File: src/rtl/fixed_to_float_seq.sv
// fixed_to_float_seq
//
// Multi-cycle converter from a signed two's-complement fixed-point value
// (the CORDIC datapath format) to an IEEE-754 single-precision float. It
// normalizes by shifting out one leading zero per cycle, so the latency
// depends on the magnitude of the operand.
//
// Parameters
//   XLEN       float width (32 is the only meaningful value)
//   FIX_W      fixed-point input width, 25..64
//   FRAC_BITS  number of fractional bits in in_fix, 0..FIX_W-1
//
// Ports
//   clk          clock, all state on the rising edge
//   rst          synchronous active-high reset
//   in_valid     in_fix holds an operand
//   in_ready     converter is idle and will accept on this edge
//   in_fix       signed fixed-point operand
//   out_valid    out_float / out_inexact hold a result
//   out_ready    consumer takes the result on this edge
//   out_float    {sign, exp[7:0], man[22:0]}
//   out_inexact  nonzero bits were discarded while packing the mantissa
//
// Build option
//   FIX2FLT_ROUND_EN  defined: round to nearest, ties to even.
//                     undefined: truncate toward zero, no incrementer.

module fixed_to_float_seq #(
    parameter int XLEN      = 32,
    parameter int FIX_W     = 32,
    parameter int FRAC_BITS = 30
) (
    input  logic             clk,
    input  logic             rst,
    input  logic             in_valid,
    output logic             in_ready,
    input  logic [FIX_W-1:0] in_fix,
    output logic             out_valid,
    input  logic             out_ready,
    output logic [XLEN-1:0]  out_float,
    output logic             out_inexact
);

    typedef enum logic [2:0] {
        IDLE,
        ABS,
        NORM,
        PACK,
        DONE
    } state_t;

    // Exponent of a value whose leading one sits in the MSB of mag, before
    // subtracting the shift count. Legal parameters keep the result in 1..254.
    localparam logic [7:0] EXP_TOP = 8'(127 + FIX_W - 1 - FRAC_BITS);

    // Everything below the guard bit feeds the sticky bit. For FIX_W=25 there
    // are no such bits, and the mask collapses to zero.
    localparam logic [FIX_W-1:0] STICKY_MASK = {FIX_W{1'b1}} >> 25;

    state_t           state;
    state_t           state_next;
    logic [FIX_W-1:0] mag;
    logic             sign;
    logic [6:0]       cnt;

    logic             accept;
    logic [FIX_W-1:0] mag_abs;
    logic [22:0]      man_trunc;
    logic             guard;
    logic             sticky;
    logic [7:0]       exp_base;
    logic [7:0]       pack_exp;
    logic [22:0]      pack_man;

    assign in_ready  = (state == IDLE) && !rst;
    assign out_valid = (state == DONE);
    assign accept    = in_valid && in_ready;

    // State register. Reset wins over everything, including an in-flight
    // conversion, so an aborted result can never reach DONE.
    always_ff @(posedge clk) begin
        if (rst) begin
            state <= IDLE;
        end else begin
            state <= state_next;
        end
    end

    // Next-state logic. NORM loops until the leading one reaches the MSB;
    // a zero operand skips normalization entirely since it has no leading one.
    always_comb begin
        state_next = state;
        case (state)
            IDLE: if (accept) state_next = ABS;
            ABS:  state_next = (mag_abs == '0) ? DONE : NORM;
            NORM: if (mag[FIX_W-1]) state_next = PACK;
            PACK: state_next = DONE;
            DONE: if (out_ready) state_next = IDLE;
            default: state_next = IDLE;
        endcase
    end

    // Magnitude of the registered operand. The most negative input maps to
    // 2^(FIX_W-1), which still fits as an unsigned FIX_W-bit value.
    always_comb begin
        mag_abs = mag;
        if (mag[FIX_W-1]) begin
            mag_abs = ~mag + {{(FIX_W-1){1'b0}}, 1'b1};
        end
    end

    // Field extraction and rounding for the PACK state. The hidden one is
    // mag[FIX_W-1]; the 23 bits below it form the mantissa. A rounding carry
    // out of the mantissa leaves it all-zero and bumps the exponent by one.
    always_comb begin
        man_trunc = mag[FIX_W-2 -: 23];
        guard     = mag[FIX_W-25];
        sticky    = |(mag & STICKY_MASK);
        exp_base  = EXP_TOP - {1'b0, cnt};
`ifdef FIX2FLT_ROUND_EN
        begin
            logic        round_up;
            logic [23:0] man_sum;
            round_up = guard & (sticky | man_trunc[0]);
            man_sum  = {1'b0, man_trunc} + {23'b0, round_up};
            pack_man = man_sum[22:0];
            pack_exp = exp_base + {7'b0, man_sum[23]};
        end
`else
        pack_man = man_trunc;
        pack_exp = exp_base;
`endif
    end

    // Datapath. The operand is captured straight into mag on accept, turned
    // into sign/magnitude in ABS, shifted in NORM and packed in PACK. The
    // output registers only change in ABS (zero case) and PACK, so they stay
    // stable for as long as the consumer holds off out_ready.
    always_ff @(posedge clk) begin
        if (rst) begin
            mag         <= '0;
            sign        <= 1'b0;
            cnt         <= '0;
            out_float   <= '0;
            out_inexact <= 1'b0;
        end else begin
            case (state)
                IDLE: begin
                    if (accept) begin
                        mag <= in_fix;
                    end
                end
                ABS: begin
                    sign <= mag[FIX_W-1];
                    mag  <= mag_abs;
                    cnt  <= '0;
                    if (mag_abs == '0) begin
                        out_float   <= '0;
                        out_inexact <= 1'b0;
                    end
                end
                NORM: begin
                    if (!mag[FIX_W-1]) begin
                        mag <= mag << 1;
                        cnt <= cnt + 7'd1;
                    end
                end
                PACK: begin
                    out_float   <= {sign, pack_exp, pack_man};
                    out_inexact <= guard | sticky;
                end
                default: begin
                end
            endcase
        end
    end

endmodule

File: config.mk
export PLATFORM = ihp-sg13g2
export DESIGN_NAME = fixed_to_float_seq
export DESIGN_NICKNAME = d
export VERILOG_FILES = /design/src/rtl/fixed_to_float_seq.sv
export SDC_FILE = /design/constraint.sdc
export NUM_CORES = 1
export LEC_CHECK = 0
export ABC_AREA = 1
export BUFFER_PORTS_ARGS = -buffer_cell sg13g2_buf_4
export CORE_ASPECT_RATIO = 2
export CORE_MARGIN = 24
export CORE_UTILIZATION = 35
export CTS_BUF_LIST = sg13g2_buf_8 sg13g2_buf_16
export DETAILED_ROUTE_END_ITERATION = 8
export GPL_ROUTABILITY_DRIVEN = 0
export HOLD_SLACK_MARGIN = 0.06
export SLEW_MARGIN = 20
export SYNTH_ARGS = -nofsm -noshare
export SYNTH_HDL_FRONTEND = slang
export SYNTH_SLANG_ARGS = --single-unit
File: constraint.sdc
create_clock -name clk -period 2.25 [get_ports clk]
set_input_delay 0.45 -clock clk [delete_from_list [all_inputs] [get_ports clk]]
set_output_delay 0.45 -clock clk [all_outputs]
set_load 0.005 [all_outputs]
==> run summary, run 1 <==
Dpl hpwl: 15000 um
Ant. Diodes: 0
Synthesized flop and latch total: 76
Layout Area Growth over Synthesis: 32.3%
Lkg Pwr: 808 nW
Max clock buf depth: 2
Sw Ratio: 0.321
Die area: 41600 um^2
Clock sink count: 76
Overall power: 0.00606 W
Crit path required time: 2.43 ns
Drt wl/cell: 24.9 um
Routed Antenna Nets: 0
Final slew viol count: 0
Chip width: 157 um
Fraction of layout cells with a size suffix above 1: 0.245
Initial DRC Count: 249
Min Hold Slack: 0.288 ns
Worst Hold Depth: 1
# DRC: 0
WP data arrival: 2.46 ns
CP Max Fanout: 5
Core area: 23000 um^2
Vias in the first global route: 4370
Sequential cell area fraction in the yosys report: 0.450
Status: finished, violations left
Clock latency at the later pin of the worst-skew pair: 0.30 ns
# nets final: 780
Setup_tns: -0.368 ns
Synth cell types: 26
Avg Vias per Cell: 5.90
Largest net degree at the start of global routing: 17
Synth Area per Inst: 15.1 um^2
Root Buffer Master: buf_8
Worst-Margin Slew: 0.378 ns
Multi-input logic area: 3840 um^2
TritonCTS Buffers: 17
Post-synthesis cell area: 8280 um^2
H-tree Lvls: 4
Clock transition at the registers of the reported paths: 0.03 ns
Max_slew headroom: 0.849
Cell depth of the worst flop-to-flop path: 19
Yosys warns: 1
Vias: 4404
Worst setup SP type: flop
First-pass GRT wire length: 28800 um
RSZ-0062 raised after global routing: true
Psw: 0.00195 W
Sequential Power Share: 0.391
Tmin final: 2.28 ns
Failing checks: max-fanout violations, negative setup slack
Worst min path class: flop to flop
Post-Synthesis Cells: 548
Tap cells: 0
Site row count: 56
CTS tree: built
Fillers: 1409
Kind of critical path: flop to flop
F_max: 438 MHz
Pins over their fanout limit: 1
Register Area: 3730 um^2
Power per cell area: 553 nW/um^2
Utilization after layout: 0.477
Initial antenna violation count: 0
Ports: 71
Final worst slack: -0.0308 ns
Initial Util: 0.360
Clock Skew: 0.00582 ns
Fin crit share: 1.01
CP Capture Type: flop
Clk pwr share: 0.251
Die span in y: 265 um
Pint: 0.00411 W
Overall routing resource usage: 0.0625
Drt first pass iters: 5
Setup violations, final: 31
IO Port Bufs: 70
Final hold vios: 0
Routed WL: 18600 um
Maximum vdd ir drop: 6.29 mV
GR Overflow Total: 0
Max Cap Viol: 0
Logic pwr share: 0.357
-- cell type report --
| type | instances | share of cell area |
|---|---|---|
| Clock inverter | 4 | 0.00199 |
| Clock buffer | 17 | 0.0684 |
| Multi-Input combinational cell | 375 | 0.351 |
| Timing Repair Buffer | 143 | 0.160 |
| Tie cell | 76 | 0.0504 |
| Inverter | 55 | 0.0280 |
| Sequential cell | 76 | 0.341 |
-- synthesized netlist by cell type --
library cell,n,share of area
a21oi_1,42,0.046
a21oi_2,30,0.053
a221oi_1,46,0.081
a22oi_1,10,0.013
and3_1,1,0.0015
buf_1,37,0.032
buf_16,3,0.016
buf_8,1,0.0028
dfrbpq_1,76,0.45
inv_1,54,0.036
inv_4,1,0.0013
nand2_1,67,0.059
nand2_2,39,0.051
nand2b_1,3,0.0033
nand3_1,33,0.036
nand3b_1,5,0.0077
nand4_1,4,0.0053
nor2_1,38,0.033
nor2_2,4,0.0053
nor2b_1,7,0.0077
nor3_1,9,0.0099
nor3_2,3,0.0059
nor4_1,2,0.0026
o21ai_1,25,0.027
tiehi,1,0.00088
xnor2_1,7,0.012
-- timing repair --
| item | 4_1_cts | 5_1_grt |
|---|---|---|
| endpoints found under the setup margin | 0 | 34 |
| hold buffers | 0 | 0 |
| resized for setup | 0 | 18 |
| setup buffers | 0 | 11 |
-- cell families (layout without fill, tap and decap cells) --
family          count (synthesis)  after routing  synth area share
xor+xnor                        7              7            0.0123
buf+inv                        96            219            0.0886
compound gates                153            153             0.220
flops                          76             76             0.450
other cells                     1             76          0.000877
simple gates                  215            215             0.229
-- cell usage in the layout, fill, tap and decap left out, types with 9 or more instances in the layout --
cell / synthesis / routed
a21oi_1: 42 / 40
a21oi_2: 30 / 32
a221oi_1: 46 / 46
a22oi_1: 10 / 10
buf_1: 37 / 64
buf_16: 3 / 20
buf_4: 0 / 70
dfrbpq_1: 76 / 73
inv_1: 54 / 57
nand2_1: 67 / 63
nand2_2: 39 / 43
nand3_1: 33 / 33
nor2_1: 38 / 38
nor3_1: 9 / 9
o21ai_1: 25 / 25
tiehi: 1 / 76
-- critical path, stage by stage (launching register included) --
cell	delay, ns
dfrbpq_2	0.19
nor2_2	0.07
nand4_1	0.18
nor3_2	0.14
nand4_1	0.17
nor3_2	0.13
nand4_1	0.11
buf_2	0.12
nor3_2	0.16
nand3_1	0.14
nand3_1	0.07
nand2_2	0.07
nor2_2	0.06
nand3_1	0.11
nand2_2	0.06
nand2_2	0.10
buf_8	0.12
buf_16	0.08
nand2_1	0.04
a21oi_2	0.05
-- worst paths after layout --
| kind | startpoint | end | slack [ns] |
|---|---|---|---|
| max reg2reg | mag[1] | out_inexact | -0.03 |
| max | mag[1] | out_inexact | -0.03 |
| min | cnt[6] | cnt[6] | 0.29 |
| min reg2reg | cnt[6] | cnt[6] | 0.29 |
-- power groups by stage --
stage                     clock network (W)  registers (W)  logic (W)
final                               0.00152        0.00237    0.00217
after global routing                0.00161        0.00239    0.00237
after CTS                           0.00155        0.00237    0.00198
after detailed placement                  0        0.00238    0.00197
after global placement                    0        0.00237    0.00192
after floorplan                           0        0.00231    0.00146
-- per-stage QoR --
stage               setup WS [ns]  cell area [um^2]  cells
floorplan                  0.0905              8820    623
global placement            0.119              9930    714
detailed placement         0.0204              9930    714
CTS                        0.0112             10700    735
global route               -0.218             10900    746
finish                    -0.0308             10900    746
-- per-layer routing --
layer,share of wire,vias to the layer above,wire length [um],global-route usage
Metal1,-,2286,-,-
Metal2,0.56,1966,10500,0.174
Metal3,0.39,152,7290,0.0855
Metal4,0.046,0,852,0
Metal5,0,-,0,0
-- flip-flops by register name (all words and copies together) (netlist names) --
register / flops
state: 3
mag: 32
sign: 1
out_float: 32
cnt: 7
out_inexact: 1
Power figures use the tool's default switching activity.
==> run 2: changes to the inputs <==
--- a/config.mk
+++ b/config.mk
@@ -14,6 +14,7 @@
 export DETAILED_ROUTE_END_ITERATION = 8
 export GPL_ROUTABILITY_DRIVEN = 0
 export HOLD_SLACK_MARGIN = 0.06
+export PLACE_DENSITY_LB_ADDON = 0.15
 export SLEW_MARGIN = 20
 export SYNTH_ARGS = -nofsm -noshare
 export SYNTH_HDL_FRONTEND = slang
==> run 2 against run 1 <==
Net effect: clock skew grew 0.0034 ns; critical path depth is the same; first-iteration DRC count grew 14%; register-to-register slack gained 0.11 ns; global-route usage is essentially flat; final cell count shrank 0.27%; die area is the same; via count shrank 3.4%; combinational power is essentially flat; critical path type unchanged; the flow finishes with violations (max-fanout violations); sequential power is essentially flat; total power is essentially flat.
==> run summary, run 2 (synthesis gave the netlist of run 1 again) <==
Status: finished, violations left
Failing checks: max-fanout violations
# nets final: 778 (-0.26%)
F_max: 461 MHz (+5.0%)
Ports: 71 (unchanged)
TritonCTS Buffers: 17 (unchanged)
Overall routing resource usage: 0.0629 (+0.000433)
Pins over their fanout limit: 1 (unchanged)
Die span in y: 265 um (unchanged)
# DRC: 0 (unchanged)
GR Overflow Total: 0 (unchanged)
Clock Skew: 0.00920 ns (+0.00338 ns)
Max_slew headroom: 0.816 (-0.0328)
Final slew viol count: 0 (unchanged)
Reg2reg start: mag[0]
Fraction of layout cells with a size suffix above 1: 0.251 (+0.00604)
Tmin final: 2.17 ns (-0.109 ns)
Metal3 wire length: 7700 um (+5.7%)
IO Port Bufs: 70 (unchanged)
Cell depth of the worst flop-to-flop path: 19 (unchanged)
Setup_tns: 0 ns (+0.368 ns)
Vias: 4255 (-3.4%)
Maximum vdd ir drop: 7.13 mV (+13%)
Site row count: 56 (unchanged)
Design area: 11000 um^2 (about the same)
Clock latency at the later pin of the worst-skew pair: 0.29 ns (about the same)
Placed Area: 9940 um^2 (+0.13%)
Utilization after layout: 0.477 (about the same)
Drt wl/cell: 24.9 um (about the same)
CP Capture Type: flop
Routed WL: 18500 um (-0.30%)
Layout Area Growth over Synthesis: 32.4% (about the same)
WP data arrival: 2.34 ns (-0.12 ns)
Worst Hold Depth: 1 (unchanged)
Lkg Pwr: 809 nW (+0.20%)
Largest net degree at the start of global routing: 17 (unchanged)
Core area: 23000 um^2 (unchanged)
Final hold vios: 0 (unchanged)
Metal2 Wirelength: 10100 um (-3.2%)
Max clock buf depth: 2 (unchanged)
Fin crit share: 0.965 (-0.0486)
Routed Antenna Nets: 0 (unchanged)
R2R Setup Slk: 0.08 ns (+0.11 ns)
RSZ-0062 raised after global routing: true
Worst min path class: flop to flop
Most frequent cells in the layout: tiehi (76), dfrbpq_1 (73), buf_4 (71), nand2_1 (63), buf_1 (61)
Power per cell area: 553 nW/um^2 (about the same)
Setup violations, final: 0 (-100%)
Die area: 41600 um^2 (unchanged)
Max Cap Viol: 0 (unchanged)
Worst setup SP type: flop
Chip width: 157 um (unchanged)
First-pass GRT wire length: 29000 um (+0.47%)
Ant. Diodes: 0 (unchanged)
WHS Endpoint: cnt[6]
Vias in the first global route: 4324 (-1.1%)
Hold Startpoint: cnt[6]
Metal4 wire len: 718 um (-16%)
Initial Util: 0.360 (unchanged)
CP Max Fanout: 4 (-1)
Hold bufs inserted after CTS: 0 (unchanged)
Most common cell after layout, fill and taps aside: tiehi
Clock transition at the registers of the reported paths: 0.03 ns (about the same)
Root Buffer Master: buf_8
CTS tree: built
Initial DRC Count: 284 (+14%)
Drt first pass iters: 4 (-1)
Kind of critical path: flop to flop
Register Area: 3730 um^2 (unchanged)
Clock sink count: 76 (unchanged)
Fillers: 1413 (+0.28%)
Biggest regs: mag: 32 flops, out_float: 32 flops, cnt: 7 flops
Tap cells: 0 (unchanged)
Crit path required time: 2.42 ns (about the same)
Worst-Margin Slew: 0.460 ns (+0.0822 ns)
Dpl hpwl: 14800 um (-1.3%)
Initial antenna violation count: 0 (unchanged)
Avg Vias per Cell: 5.72 (-3.1%)
H-tree Lvls: 4 (unchanged)
Multi-input logic area: 3850 um^2 (+0.38%)
Worst flop-to-flop path endpoint: out_float[21]
run 2: per-stage QoR:
step / hold slack (ns) / std cells / power, W / setup slack (ns)
after floorplan: 0.259 / 623 / 0.00377 / 0.0905
after global placement: 0.279 / 715 / 0.00435 / 0.0395
after detailed placement: 0.276 / 715 / 0.00438 / 0.00865
after CTS: 0.284 / 737 / 0.00594 / 0.0220
after global routing: 0.300 / 744 / 0.00644 / -0.143
final: 0.282 / 744 / 0.00606 / 0.0785
run 2: metal layers:
| metal | part of all wire | GRT usage |
|---|---|---|
| Metal2 | 0.55 | 0.164 |
| Metal5 | 0 | 0 |
| Metal3 | 0.42 | 0.0938 |
| Metal4 | 0.039 | 0.00109 |
run 2: worst max path at each step:
stage / cells past startpoint / slack (ns) / end / startpoint
after floorplan: 20 / 0.09 / out_float[22] / mag[1]
after global placement: 19 / 0.04 / out_inexact / mag[0]
after detailed placement: 19 / 0.009 / out_inexact / mag[0]
after CTS: 19 / 0.02 / out_float[0] / mag[0]
after global routing: 19 / -0.14 / out_float[26] / mag[0]
final: 19 / 0.08 / out_float[21] / mag[0]
run 2: layout make-up:
cell class,count,share of cell area
clock buffers,17,0.0684
inverters,55,0.0280
repair buffers,141,0.159
multi-input cells,375,0.352
clock inverters,4,0.00199
tie cells,76,0.0503
flip-flops and latches,76,0.340
run 2: report_power, final:
| part | switching (W) | internal [W] |
|---|---|---|
| registers | 0.000175 | 0.00220 |
| clock network | 0.000457 | 0.00107 |
| logic | 0.00131 | 0.000852 |
| total | 0.00194 | 0.00412 |
run 2: what timing repair did:
item / CTS / global route
setup buffers: 1 / 7
setup endpoints to repair: 6 / 34
pin swaps: 0 / 4
gates resized for setup: 0 / 21
run 2: worst max-delay path: stages, from the launching register on:
cell	delay, ns
dfrbpq_2	0.18
nor2_2	0.06
nand4_1	0.15
nor3_2	0.13
nand4_1	0.17
nor3_2	0.13
nand4_1	0.11
buf_2	0.12
nor3_2	0.14
buf_1	0.11
nand4_1	0.14
nand3_1	0.10
nor2_2	0.04
nand3_1	0.04
nand2_2	0.06
nand2_2	0.06
buf_8	0.09
buf_4	0.10
nand2_2	0.05
a21oi_2	0.06
==> run 3: changes to the inputs <==
--- a/config.mk
+++ b/config.mk
@@ -14,6 +14,7 @@
 export DETAILED_ROUTE_END_ITERATION = 8
 export GPL_ROUTABILITY_DRIVEN = 0
 export HOLD_SLACK_MARGIN = 0.06
+export MAX_ROUTING_LAYER = Metal4
 export PLACE_DENSITY_LB_ADDON = 0.15
 export SLEW_MARGIN = 20
 export SYNTH_ARGS = -nofsm -noshare
==> run 3 against run 2 <==
Net effect: the run still ends with max-fanout violations unresolved; die area unchanged; routed wire length barely moved; flip-flop and latch count is the same; sequential power barely moved; final cell count is the same; non-clock buffer count stayed put; critical path depth unchanged; critical endpoint is now out_float[22]; highest routed layer unchanged.
==> run summary, run 3 (synthesis gave the netlist of run 1 again) <==
Hold bufs inserted after CTS: 0 (unchanged)
GR Overflow Total: 0 (unchanged)
CP Launch Point: mag[0]
Initial antenna violation count: 0 (unchanged)
IO Port Bufs: 70 (unchanged)
Clock sink count: 76 (unchanged)
Design area: 11000 um^2 (unchanged)
Site row count: 56 (unchanged)
Initial DRC Count: 278 (-2.1%)
WP data arrival: 2.35 ns (about the same)
# DRC: 0 (unchanged)
Power per cell area: 554 nW/um^2 (+0.26%)
Routed Antenna Nets: 0 (unchanged)
Placed Area: 9940 um^2 (unchanged)
# nets final: 778 (unchanged)
Failing checks: max-fanout violations
Fin crit share: 0.969 (+0.00401)
Setup crit end: out_float[22]
Clock latency at the later pin of the worst-skew pair: 0.30 ns (about the same)
F_max: 459 MHz (-0.41%)
Die span in y: 265 um (unchanged)
Vias: 4256 (+0.024%)
Lkg Pwr: 809 nW (unchanged)
Reg2reg start: mag[0]
Overall routing resource usage: 0.0870 (+0.0241)
Drt wl/cell: 24.9 um (about the same)
Worst-Margin Slew: 0.457 ns (-0.00339 ns)
Layout Area Growth over Synthesis: 32.4% (unchanged)
Pins over their fanout limit: 1 (unchanged)
Clock transition at the registers of the reported paths: 0.03 ns (about the same)
Dpl hpwl: 14800 um (unchanged)
R2R Setup Slk: 0.07 ns (about the same)
Final hold vios: 0 (unchanged)
TritonCTS Buffers: 17 (unchanged)
Utilization after layout: 0.477 (unchanged)
Worst setup SP type: flop
Kind of critical path: flop to flop
Biggest regs: mag: 32 flops, out_float: 32 flops, cnt: 7 flops
Chip width: 157 um (unchanged)
H-tree Lvls: 4 (unchanged)
Placed cell count: 715 (unchanged)
Max_slew headroom: 0.818 (+0.00135)
Tmin final: 2.18 ns (+0.00901 ns)
Avg Vias per Cell: 5.72 (about the same)
Ports: 71 (unchanged)
Worst flop-to-flop path endpoint: out_float[22]
Vias in the first global route: 4378 (+1.2%)
Status: finished, violations left
Cell depth of the worst flop-to-flop path: 19 (unchanged)
Most common cell after layout, fill and taps aside: tiehi
Largest net degree at the start of global routing: 17 (unchanged)
CP Max Fanout: 4 (unchanged)
Max clock buf depth: 2 (unchanged)
Routed WL: 18600 um (about the same)
RSZ-0062 raised after global routing: true
Max Cap Viol: 0 (unchanged)
Root Buffer Master: buf_8
Fraction of layout cells with a size suffix above 1: 0.251 (unchanged)
Most frequent cells in the layout: tiehi (76), dfrbpq_1 (73), buf_4 (71), nand2_1 (63), buf_1 (61)
Min Hold Slack: 0.279 ns (-0.00307 ns)
Setup violations, final: 0 (unchanged)
Worst min path class: flop to flop
Core area: 23000 um^2 (unchanged)
Clock Skew: 0.00844 ns (-0.000760 ns)
CTS tree: built
Final slew viol count: 0 (unchanged)
Fillers: 1413 (unchanged)
CP Capture Type: flop
First-pass GRT wire length: 29000 um (unchanged)
Die area: 41600 um^2 (unchanged)
Initial Util: 0.360 (unchanged)
Drt first pass iters: 4 (unchanged)
Ant. Diodes: 0 (unchanged)
Crit path required time: 2.42 ns (about the same)
Final std cells w/o fill: 744 (unchanged)
Maximum vdd ir drop: 7.21 mV (+1.1%)
Tap cells: 0 (unchanged)
## run 3: cell counts in the layout (fill, tap and decap cells not counted)
No cell type changed its count.
## run 3: how the worst min path moves through the flow
| stage | slack [ns] | end | from | cells past startpoint |
|---|---|---|---|---|
| after CTS | 0.28 | cnt[6] | cnt[6] | 1 |
| after floorplan | 0.26 | cnt[6] | cnt[6] | 1 |
| final | 0.28 | cnt[6] | cnt[6] | 1 |
| after global routing | 0.30 | out_inexact | rst | 2 |
| after detailed placement | 0.28 | cnt[6] | cnt[6] | 1 |
| after global placement | 0.28 | cnt[6] | cnt[6] | 1 |
## run 3: timing repair
action                     CTS  global route
setup buffers                1             7
pin swaps                    0             4
setup endpoints to repair    6            34
resized for setup            0            21
## run 3: report_power, final
group	switching [W]	internal, W	total [W]
clock network	0.000461	0.00107	0.00153
logic	0.00132	0.000852	0.00217
registers	0.000177	0.00220	0.00237
## run 3: metrics by stage
| step | setup TNS [ns] | worst slack (ns) | power, W |
|---|---|---|---|
| floorplan | 0 | 0.0905 | 0.00377 |
| global placement | 0 | 0.0395 | 0.00435 |
| detailed placement | 0 | 0.00865 | 0.00438 |
| CTS | 0 | 0.0220 | 0.00594 |
| global route | -3.88 | -0.142 | 0.00644 |
| finish | 0 | 0.0695 | 0.00607 |
## run 3: layer usage
layer   wire length, um  track usage  vias to the layer above
Metal5                0            -                        -
Metal1                -            -                     2282
Metal3             7680       0.0939                       80
Metal4              421      0.00436                        0
Metal2            10500        0.161                     1894
## run 3: layout make-up
cell class / count / area, um^2 / share of cell area
multi-input combinational: 375 / 3850 / 0.352
clock buffer: 17 / 749 / 0.0684
sequential: 76 / 3730 / 0.340
tie: 76 / 552 / 0.0503
timing repair buffer: 141 / 1740 / 0.159
clock inverter: 4 / 21.8 / 0.00199
inverter: 55 / 307 / 0.0280
## run 3: worst max-delay path, stage by stage (launching register included)
cell and delay (ns):
dfrbpq_2 0.18, nor2_2 0.06, nand4_1 0.15, nor3_2 0.13
nand4_1 0.17, nor3_2 0.13, nand4_1 0.11, buf_2 0.12
nor3_2 0.15, buf_1 0.11, nand4_1 0.14, nand3_1 0.10
nor2_2 0.04, nand3_1 0.04, nand2_2 0.06, nand2_2 0.06
buf_8 0.09, buf_4 0.10, nand2_2 0.05, a21oi_2 0.06
